## src/rtl/snake_dir_input.sv

```systemverilog
// Direction input front end for the snake core: synchronises and debounces the
// four buttons, filters illegal turns and queues legal ones until the next move.
module snake_dir_input #(
    parameter int unsigned DEBOUNCE_CYCLES = 1000000,
    parameter int unsigned QUEUE_DEPTH     = 4,
    parameter int unsigned CW              = 3
) (
    input  logic          CLK_100MHz,
    input  logic          reset,
    input  logic          restart,
    input  logic          btn_up,
    input  logic          btn_down,
    input  logic          btn_left,
    input  logic          btn_right,
    input  logic          step,
    output logic [1:0]    dir_out,
    output logic [CW-1:0] q_count,
    output logic          overflow
);

    localparam int unsigned DBW = (DEBOUNCE_CYCLES > 2) ? $clog2(DEBOUNCE_CYCLES) : 1;
    localparam int unsigned PW  = (QUEUE_DEPTH > 1) ? $clog2(QUEUE_DEPTH) : 1;

    localparam logic [1:0] DirR = 2'd0;
    localparam logic [1:0] DirU = 2'd1;
    localparam logic [1:0] DirD = 2'd2;
    localparam logic [1:0] DirL = 2'd3;

    // Buttons are indexed by their direction code so a pulse index is the command.
    logic [3:0] btn_raw;
    assign btn_raw = {btn_left, btn_down, btn_up, btn_right};

    logic [3:0]     sync1_q, sync1_d;
    logic [3:0]     sync2_q, sync2_d;
    logic [3:0]     db_q, db_d;
    logic [3:0]     press_q, press_d;
    logic [DBW-1:0] cnt_q [4];
    logic [DBW-1:0] cnt_d [4];

    logic [1:0]     fifo_q [QUEUE_DEPTH];
    logic [1:0]     fifo_d [QUEUE_DEPTH];
    logic [PW-1:0]  head_q, head_d;
    logic [PW-1:0]  tail_q, tail_d;
    logic [CW-1:0]  count_q, count_d;
    logic [1:0]     dir_q, dir_d;
    logic           overflow_q, overflow_d;

    // Synchroniser, debounce counters and press edge detection.
    always_comb begin
        sync1_d = btn_raw;
        sync2_d = sync1_q;
        db_d    = db_q;
        for (int i = 0; i < 4; i++) begin
            cnt_d[i] = '0;
            if (sync2_q[i] != db_q[i]) begin
                if (cnt_q[i] == DBW'(DEBOUNCE_CYCLES - 1)) begin
                    db_d[i] = sync2_q[i];
                end else begin
                    cnt_d[i] = cnt_q[i] + 1'b1;
                end
            end
        end
        press_d = db_d & ~db_q;
    end

    logic       cand_valid;
    logic [1:0] cand;
    logic [1:0] ref_dir;
    logic [PW-1:0] last_idx;
    logic       legal;
    logic       full;
    logic       pop;
    logic       push;

    // Arbitration, legality against the reference heading, and queue control.
    always_comb begin
        cand_valid = |press_q;
        cand       = DirL;
        if (press_q[DirU]) begin
            cand = DirU;
        end else if (press_q[DirD]) begin
            cand = DirD;
        end else if (press_q[DirR]) begin
            cand = DirR;
        end

        last_idx = tail_q - 1'b1;
        ref_dir  = (count_q != '0) ? fifo_q[last_idx] : dir_q;
        legal    = cand_valid && (cand != ref_dir) && (cand != (ref_dir ^ 2'b11));
        full     = (count_q == CW'(QUEUE_DEPTH));
        pop      = step && (count_q != '0);
        // A pop in the same cycle frees a slot, so a full queue still accepts.
        push     = legal && (!full || pop);

        fifo_d     = fifo_q;
        head_d     = head_q;
        tail_d     = tail_q;
        count_d    = count_q;
        dir_d      = dir_q;
        overflow_d = overflow_q | (legal && full && !pop);

        if (push) begin
            fifo_d[tail_q] = cand;
            tail_d         = tail_q + 1'b1;
        end
        if (pop) begin
            dir_d  = fifo_q[head_q];
            head_d = head_q + 1'b1;
        end
        if (push && !pop) begin
            count_d = count_q + 1'b1;
        end else if (pop && !push) begin
            count_d = count_q - 1'b1;
        end

        // Restart resets game-side state only; debouncers keep held buttons quiet.
        if (restart) begin
            head_d     = '0;
            tail_d     = '0;
            count_d    = '0;
            dir_d      = DirR;
            overflow_d = 1'b0;
        end
    end

    // State registers with synchronous active-high reset.
    always_ff @(posedge CLK_100MHz) begin
        if (reset) begin
            sync1_q    <= '0;
            sync2_q    <= '0;
            db_q       <= '0;
            press_q    <= '0;
            for (int i = 0; i < 4; i++) begin
                cnt_q[i] <= '0;
            end
            for (int j = 0; j < QUEUE_DEPTH; j++) begin
                fifo_q[j] <= DirR;
            end
            head_q     <= '0;
            tail_q     <= '0;
            count_q    <= '0;
            dir_q      <= DirR;
            overflow_q <= 1'b0;
        end else begin
            sync1_q    <= sync1_d;
            sync2_q    <= sync2_d;
            db_q       <= db_d;
            press_q    <= press_d;
            cnt_q      <= cnt_d;
            fifo_q     <= fifo_d;
            head_q     <= head_d;
            tail_q     <= tail_d;
            count_q    <= count_d;
            dir_q      <= dir_d;
            overflow_q <= overflow_d;
        end
    end

    // Registered outputs.
    always_comb begin
        dir_out  = dir_q;
        q_count  = count_q;
        overflow = overflow_q;
    end

endmodule

```

## config.mk

```make
export PLATFORM = ihp-sg13g2
export DESIGN_NAME = snake_dir_input
export DESIGN_NICKNAME = d
export VERILOG_FILES = /design/src/rtl/snake_dir_input.sv
export SDC_FILE = /design/constraint.sdc
export NUM_CORES = 1
export LEC_CHECK = 0
export ABC_AREA = 0
export BUFFER_PORTS_ARGS = -buffer_cell sg13g2_buf_2
export CAP_MARGIN = 20
export CORE_ASPECT_RATIO = 0.8
export CORE_MARGIN = 24
export CORE_UTILIZATION = 55
export DETAILED_ROUTE_END_ITERATION = 8
export GPL_ROUTABILITY_DRIVEN = 0
export PLACE_DENSITY_LB_ADDON = 0.05
export SLEW_MARGIN = 15
export SYNTH_ARGS = -nofsm -noshare
export SYNTH_HDL_FRONTEND = slang
export SYNTH_SLANG_ARGS = --single-unit
```

## constraint.sdc

```tcl
create_clock -name CLK_100MHz -period 1.5 [get_ports CLK_100MHz]
set_clock_uncertainty 0.15 [all_clocks]
set_input_delay 0.15 -clock CLK_100MHz [delete_from_list [all_inputs] [get_ports CLK_100MHz]]
set_output_delay 0.15 -clock CLK_100MHz [all_outputs]
set_load 0.02 [all_outputs]
```

=== Word-level counts from Yosys, hierarchy flattened ===
Index checks and enable logic that the tools add are counted.

* Register bits after elaboration: 114
* Latch bits: 0
* RAM bits: 0
* Bits in read-only memories: 0
* Input port bits: 8
* Output and inout port bits: 6
* Logic and storage cells: 96
* Memories kept: 0

* Add/subtract/negate cells: 9
* Multiply operators: 0
* Divide/modulo/power cells: 0
* Order comparisons: 4
* Equality and inequality tests: 11
* Shift operators: 0
* Multiplexer cells: 23
* Bitwise gates (word level): 11
* Reduce and logical (&&, ||, !) cells: 21

{| class="wikitable"
|+ Operators with widths
! operator !! number
|-
| $add 20x1->20 const B || 4
|-
| $eq 20x20->1 const B || 4
|-
| $mux 2 || 9
|-
| $reduce_or 3->1 || 4
|-
| $ge 3x3->1 const B || 3
|-
| $logic_and 1x1->1 || 9
|-
| $not 2->3 || 3
|-
| $bmux 2 s2 || 2
|-
| $bwmux 8 || 1
|-
| $mux 1 || 8
|-
| $mux 3 || 2
|-
| $add 2x1->2 const B || 2
|-
| $and 4x4->4 || 1
|-
| $demux 2 s2 || 1
|-
| $ne 1x1->1 || 4
|-
| $ne 2x2->1 || 2
|-
| $not 1->1 || 4
|-
| $not 4->4 || 1
|-
| $reduce_or 4->1 || 1
|-
| $add 3x1->3 const B || 1
|-
| $eq 3x3->1 const B || 1
|-
| $logic_not 1->1 || 3
|-
| $lt 3x1->1 const B || 1
|-
| $reduce_bool 3->1 || 1
|-
| other kinds (7) || 7
|}

=== Logic depth before layout (Yosys ltp) ===
Gate-level depths: netlist of the first run.

* Word-level depth: 14
* Gate-level depth with buffers: 9
* Gate-level depth less buffers: 6

=== Worst setup path after synthesis of the first run ===
No wires, ideal clock.

* Path kind: reg-to-reg
* From: register cnt_q[21] (netlist bit)
* To: register cnt_q[38] (netlist bit)
* Library setup time: 0.120 ns
* Data arrival time: 1.226 ns
* Required time: 1.230 ns
* Path slack: 0.004 ns
* Stages on the path, launching flop included: 8
* Path buffers: 1
* Period minus slack after synthesis: 1.496 ns
* Cells stage by stage: dfrbpq_1 -> and4_1 -> buf_8 -> nand4_1 -> nor4_2 -> nand4_1 -> xor2_1 -> nor2_2

* Cells in the longest elaborated chain, start to end: 2
* Elaborated cells between the ends (all ways): 3
* Those cells by class: 1 x add/sub; 1 x eq/ne; 1 x reduce/logical

{| class="wikitable"
|+ RTL lines
! what !! RTL line !! text
|-
| start: declaration || 37 || <nowiki>logic [DBW-1:0] cnt_q [4];</nowiki>
|-
| start signal: assignment || 149 || <nowiki>cnt_q <= cnt_d;</nowiki>
|-
| branches (longest 2 deep; another with $add 20x1->20) || - ||
|}

Several ways; the timed one is not identified.
A chain may end at the register's enable or synchronous reset.

=== Worst setup path in the final report of the first run ===
* From: register fifo_q[5] (netlist bit)
* To: register fifo_q[6] (netlist bit)

* Cells in the longest elaborated chain, start to end: 8
* Elaborated cells between the ends (all ways): 10
* Those cells by class: 2 x eq/ne; 4 x mux; 1 x bitwise; 3 x reduce/logical

{| class="wikitable"
|+ RTL lines
! what !! RTL line !! text
|-
| start: declaration || 40 || <nowiki>logic [1:0] fifo_q [QUEUE_DEPTH];</nowiki>
|-
| start signal: indexed assignment || 137 || <nowiki>fifo_q[j] <= DirR;</nowiki>
|-
| start signal: assignment || 150 || <nowiki>fifo_q <= fifo_d;</nowiki>
|-
| $bmux 2 s2 * || 88 || <nowiki>ref_dir = (count_q != '0) ? fifo_q[last_idx] : dir_q;</nowiki>
|-
| $mux 2 (not written as such) * (2 in series) || 88 ||
|-
| $mux 2 * || 88 ||
|-
| $ne 2x2->1 or $not 2->2 (tied branches) || - ||
|-
| $logic_and 1x1->1 or $ne 2x2->1 (tied branches) || 89 || <nowiki>legal = cand_valid && (cand != ref_dir) && (cand != (ref_dir ^ 2'b11));</nowiki>
|-
| $logic_and 1x1->1 * || 89 ||
|-
| $logic_and 1x1->1 * || 93 || <nowiki>push = legal && (!full || pop);</nowiki>
|}

Mark *: on every way between the ends. The rest lies on a longest branch, timed or not. The select of a mux whose other input is x is not followed.

==> run summary, run 1 <==
Final-report max-slew violation count: 0
Metal3 wire length: 6026 um
Hold Path Class: reg2reg
Row cnt: 31
Critical path cell sequence: xor2_1 > mux4_1 > mux2_1 > a22oi_1 > nor3_1 > mux2_1
Endpoint class of the critical path: flip-flop
FF+latch area: 5587 um2
First-pass GRT wire length: 24600 um
DRT iter0 DRCs: 197
# fillers: 757
IO buf count: 13
Post-Place Setup Slack: -64.54 ps
Critical Path RT: 1590 ps
Clk sinks: 114
Critical Path Fanout Max: 6
Final Setup Violations: 0
TAP cells: 0
GR Util All Layers: 6.095%
F_max: 672.9 MHz
Initial core utilization: 57.02%
Crit Path Category: reg2reg
Mapped cell area: 10100 um2
Actual slew at the worst max-slew pin: 279.0 ps
Layout area overhead: 30.23%
Max clock buf depth: 3
Status: finished with violations
Post-DP HPWL: 10250 um
Antenna Cells: 0
Synth unique cells: 32
Sequential-to-total area share from yosys stat: 55.28%
Drt wl/cell: 17.64 um
Metal2 WL: 8074 um
Largest net degree at the start of global routing: 17
Failing checks: fanout limit
Worst slew margin: 88.87%
Vias in the first global route: 4296
Max cap viols: 0
Crit-path most repeated cell: mux2_1
Die width: 199.5 um
Detail Route Antenna Nets: 0
Crit path time final: 1486 ps
Static leakage: 0.3710 uW
Pwr Density: 656.7 nW/um2
Startpoint types: flip-flop
Wire length on Metal4: 133 um
Total CTS buffers: 49
GR Overflow Total: 0
Pre-Repair DR Iteration Count: 4
Final wirelength: 14230 um
Share of layout cells above drive strength 1: 10.78%
Vias per cell: 5.056
# IOs: 14
Die height: 169.2 um
H-tree Lvls: 5
Max-fanout violation count: 1
Final WS setup: 13.86 ps
Fin. Hold Viols: 0
Synth Register Bits: 114
Final net count: 803
Worst EP arrival: 1580 ps
Initial antenna violation count: 0
Slowest CP cell: mux4_1
Die area: 33760 um2
Worst-path clk slew: 20 ps
Root Buffer: buf_8
Final core occ: 74.26%
DRC viols: 0
RSZ-0062 raised after global routing: yes
Final period util: 99.08%
Mapped Cells: 557
Synth warn: 1
Latest clock arrival within the worst-skew pair: 360 ps
Multi-input logic area: 4189 um2
TritonCTS clock tree: done
Max stage delay on crit path: 210 ps
Core ar.: 17720 um2
Syn avg cell area: 18.14 um2
Via count: 4080
Worst vdd ir: 6.096 mV
[stage by stage]
step	cell area, um2	setup TNS, ps	instances	power [uW]	hold WS, ps
after floorplan	10920	0	670	4232	90.13
after global placement	11300	-125.6	726	4249	101.0
after detailed placement	11300	-1039	726	4250	102.3
after CTS	13040	-64.65	798	8675	94.01
after global routing	13160	-961.6	807	8886	104.4
final	13160	0	807	8640	105.8
[routing by layer]
metal   up-vias  GRT usage [%]  share of wire [%]
Metal2     1740          15.41                 57
Metal1     2303              -                  -
Metal5        -              0                  0
Metal3       37          9.577                 42
Metal4        0              0               0.93
[worst max-delay path, delay by kind of cell (launching register included)]
family          cells  cell delay (ps)
compound gates      1              160
mux                 3              560
xor+xnor            1              100
simple gates        1              210
flops               1              190
[registers in the layout (all words and copies together) (netlist names), 2 cells and up]
name and flops:
cnt_q 80, fifo_q 8, db_q 4, press_q 4
sync1_q 4, sync2_q 4, q_count 3, dir_out 2
head_q 2, tail_q 2
[placed cells by master (no fill, tap or decap), types with 25 or more instances in the layout]
cell,count
tiehi,114
dfrbpq_1,113
nor2_1,100
buf_1,64
xor2_1,49
nand2_1,44
xnor2_1,39
inv_1,36
buf_8,33
nand3_1,25
[worst paths after layout]
check	start	endpoint	slack [ps]	cells after the start
worst min-delay path	sync1_q[2]	sync2_q[2]	110	1
worst max-delay path	fifo_q[5]	fifo_q[6]	10	6
worst max register to register	fifo_q[5]	fifo_q[6]	10	6
worst min register to register	sync1_q[2]	sync2_q[2]	110	1
[cell families (layout without fill, tap and decap cells)]
logic type	Yosys count	after routing	share of synthesized area, %
AO/OA/AOI/OAI	19	19	1.795
AND/OR/NAND/NOR	275	275	23.49
other	1	114	0.07184
flip-flops	114	114	55.28
buffers and inverters	46	183	3.610
XOR/XNOR	88	88	12.64
multiplexers	14	14	3.107
[cell type report]
| class | instances | share of cell area [%] |
|---|---|---|
| sequential | 114 | 42.46 |
| multi-input combinational | 396 | 31.84 |
| clock buffer | 49 | 11.43 |
| timing repair buffer | 98 | 6.482 |
| tie | 114 | 6.289 |
| inverter | 22 | 0.9102 |
| clock inverter | 14 | 0.5792 |
[repair_timing]
item | in CTS | in global routing
endpoints found under the hold margin | 20 | 0
resized for setup | 3 | 7
hold buffers | 8 | 0
cloned | 0 | 0
setup buffers | 1 | 9
pin swaps | 2 | 6
endpoints found under the setup margin | 31 | 65
[cells in the mapped netlist, drive strengths merged]
cell,instances,area (um2)
dfrbpq,114,5585
nor2,103,758.4
xor2,49,711.2
nand2,44,319.3
xnor2,39,566.1
nand3,25,226.8
buf,24,244.9
inv,22,119.8
nor2b,19,172.4
nand4,18,196.0
nor3,15,143.3
nor4,14,163.3
and2,11,99.79
mux2,11,199.6
a21oi,8,72.58
nand2b,8,72.58
o21ai,8,72.58
and4,6,87.09
and3,5,63.50
or2,5,45.36
mux4,3,114.3
a22oi,2,21.70
a221oi,1,14.52
nand3b,1,12.70
or3,1,12.70
tiehi,1,7.258
[power breakdown]
part / switching, uW / internal, uW / total, uW
Clock: 1220 / 3180 / 4400
Combinational: 67.2 / 32.4 / 99.7
Sequential: 3.14 / 4130 / 4140
Power figures use the tool's default switching activity.
==> inputs of run 2 (changes only) <==
--- a/config.mk
+++ b/config.mk
@@ -9,11 +9,12 @@
 export BUFFER_PORTS_ARGS = -buffer_cell sg13g2_buf_2
 export CAP_MARGIN = 20
 export CORE_ASPECT_RATIO = 0.8
-export CORE_MARGIN = 24
+export CORE_MARGIN = 20
 export CORE_UTILIZATION = 55
 export DETAILED_ROUTE_END_ITERATION = 8
 export GPL_ROUTABILITY_DRIVEN = 0
 export PLACE_DENSITY_LB_ADDON = 0.05
+export RECOVER_POWER = 25
 export SLEW_MARGIN = 15
 export SYNTH_ARGS = -nofsm -noshare
 export SYNTH_HDL_FRONTEND = slang
==> run 2 against run 1 <==
Effect of this change: the run ends with fanout limit, setup timing unresolved; clock power barely moved; die area fell by 8.5%; count of clock-buffer cells in the layout did not move; critical path depth rose by 1; via count rose by 0.93%.
==> run summary, run 2 (synthesis gave the netlist of run 1 again) <==
Status: finished with violations
Failing checks: fanout limit, setup timing
Multi-input logic area: 4200 um2 (+0.26%)
RSZ-0062 raised after global routing: yes
Worst vdd ir: 8.383 mV (+38%)
Worst slew margin: 87.95% (-0.92 points)
Final WS setup: -14.26 ps (-28.12 ps)
Logic pwr share: 1.2% (about the same)
Die width: 191.5 um (-4.0%)
Fin. Hold Viols: 0 (unchanged)
Final net count: 807 (+0.50%)
Root Buffer: buf_8
Initial core utilization: 57.02% (unchanged)
Finished Cell Area: 13210 um2 (+0.43%)
Die area: 30880 um2 (-8.5%)
Latest clock arrival within the worst-skew pair: 360 ps (about the same)
First-pass GRT wire length: 24080 um (-2.1%)
TAP cells: 0 (unchanged)
Internal: 7352 uW (about the same)
Final Setup Violations: 2 (+2)
Most common cell after layout, fill and taps aside: tiehi
Initial antenna violation count: 0 (unchanged)
Pre-Repair DR Iteration Count: 4 (unchanged)
Crit path time final: 1514 ps (+28.12 ps)
Final period util: 101.0% (+1.9 points)
DRC viols: 0 (unchanged)
Sw Pwr: 1283 uW (-0.70%)
DRT iter0 DRCs: 129 (-35%)
TritonCTS clock tree: done
Final wirelength: 14130 um (-0.70%)
Switching power share of the total: 14.86% (-0.097 points)
Crit-path most repeated cell: mux2_1
FF+latch area: 5594 um2 (+0.13%)
Crit Path Category: reg2reg
Critical path cell sequence: xor2_1 > mux4_1 > mux2_1 > a22oi_1 > buf_2 > nor3_2 > mux2_1
Share of layout cells above drive strength 1: 10.97% (+0.19 points)
Top cell family by delay on the critical path: multiplexers
Worst Hold Path Cells: 1 (unchanged)
Clk sinks: 114 (unchanged)
Worst-path clk slew: 20 ps (about the same)
Largest register FFs: 80 (unchanged)
Post-DP HPWL: 9814 um (-4.2%)
H-tree Lvls: 5 (unchanged)
Critical Path Fanout Max: 5 (-1)
Startpoint types: flip-flop
Metal4 usage: 0% (unchanged)
Post-Place Setup Slack: -22.38 ps (+42.16 ps)
Actual slew at the worst max-slew pin: 302.0 ps (+23.02 ps)
Drt wl/cell: 17.43 um (-1.2%)
GRT busiest layer: Metal2
Grt Metal3 use: 10.49% (+0.91 points)
Max cap viols: 0 (unchanged)
Vias in the first global route: 4272 (-0.56%)
Max clock buf depth: 3 (unchanged)
Sequential power share: 47.9% (about the same)
Vias per cell: 5.078 (+0.43%)
Layout area overhead: 30.78%
WP buf/inv: 1 (+1)
F_max: 660.4 MHz (-1.9%)
Max-fanout violation count: 1 (unchanged)
Via count: 4118 (+0.93%)
Die height: 161.2 um (-4.7%)
Final-report max-slew violation count: 0 (unchanged)
GR Overflow Total: 0 (unchanged)
Largest net degree at the start of global routing: 17 (unchanged)
Hold Path Class: reg2reg
WHS: 100.9 ps (-4.940 ps)
Pwr Density: 653.6 nW/um2 (-0.48%)
Commonest non-fill, non-tap cells in the layout: tiehi (114), dfrbpq_1 (109), nor2_1 (100)
Largest Register: cnt_q
Static leakage: 0.3690 uW (-0.55%)
Critical Path RT: 1590 ps (about the same)
Worst EP arrival: 1600 ps (+20 ps)
Row cnt: 31 (unchanged)
Clock network fraction of design power: 50.9% (about the same)
# IOs: 14 (unchanged)
Total CTS buffers: 49 (unchanged)
Post-route setup TNS: -23.59 ps (-23.59 ps)
Biggest regs: cnt_q: 80 flops, fifo_q: 8 flops
Endpoint class of the critical path: flip-flop
IO buf count: 13 (unchanged)
Slowest CP cell: mux4_1
CP Depth: 7 (+1)
Antenna Cells: 0 (unchanged)
Detail Route Antenna Nets: 0 (unchanged)
GR Util All Layers: 6.483% (+0.39 points)
# fillers: 766 (+1.2%)
Placed Area: 11320 um2 (+0.11%)
Max stage delay on crit path: 210 ps (about the same)
Routing usage on Metal2: 16.06% (+0.65 points)
FF-to-FF path depth: 7 (+1)
Core ar.: 17720 um2 (unchanged)
## run 2: what timing repair did
action                                 4_1_cts  5_1_grt
hold buffers                                10        0
setup buffers                                1       12
pin swaps                                    1       12
endpoints found under the hold margin       19        0
gates resized for setup                      0       21
setup endpoints to repair                    9       65
## run 2: final cells by class
| type | instances | area share, % |
|---|---|---|
| Sequential cell | 114 | 42.34 |
| Timing Repair Buffer | 102 | 6.743 |
| Clock inverter | 14 | 0.5768 |
| Tie cell | 114 | 6.262 |
| Multi-Input combinational cell | 396 | 31.79 |
| Inverter | 22 | 0.9063 |
| Clock buffer | 49 | 11.38 |
## run 2: worst reg2reg max path, stage by stage (launching register included)
cell	delay [ps]
dfrbpq_2	180
xor2_1	100
mux4_1	210
mux2_1	150
a22oi_1	150
buf_2	140
nor3_2	130
mux2_1	180
## run 2: per-layer routing
metal	wire length, um	part of all wire, %
Metal5	0	0
Metal3	6025	43
Metal4	81	0.57
Metal2	8027	57
## run 2: path summary, 6_finish.rpt
| path | from | to | slack [ps] |
|---|---|---|---|
| worst max-delay path | fifo_q[1] | fifo_q[2] | -10 |
| worst min-delay path | sync1_q[0] | sync2_q[0] | 100 |
| worst max register to register | fifo_q[1] | fifo_q[2] | -10 |
| worst min register to register | sync1_q[0] | sync2_q[0] | 100 |
## run 2: power groups by stage
stage	Clock, uW	Combinational (uW)	Sequential [uW]
floorplan	0	62.9	4170
global placement	0	81.8	4170
detailed placement	0	83.1	4170
CTS	4440	99.0	4140
global route	4620	119	4140
finish	4390	104	4140
## run 2: per-stage QoR
| step | std cells | power [uW] | util (%) |
|---|---|---|---|
| floorplan | 670 | 4232 | - |
| global placement | 726 | 4250 | 63.87 |
| detailed placement | 726 | 4252 | 63.87 |
| CTS | 800 | 8673 | 73.75 |
| global route | 811 | 8872 | 74.57 |
| finish | 811 | 8636 | 74.57 |
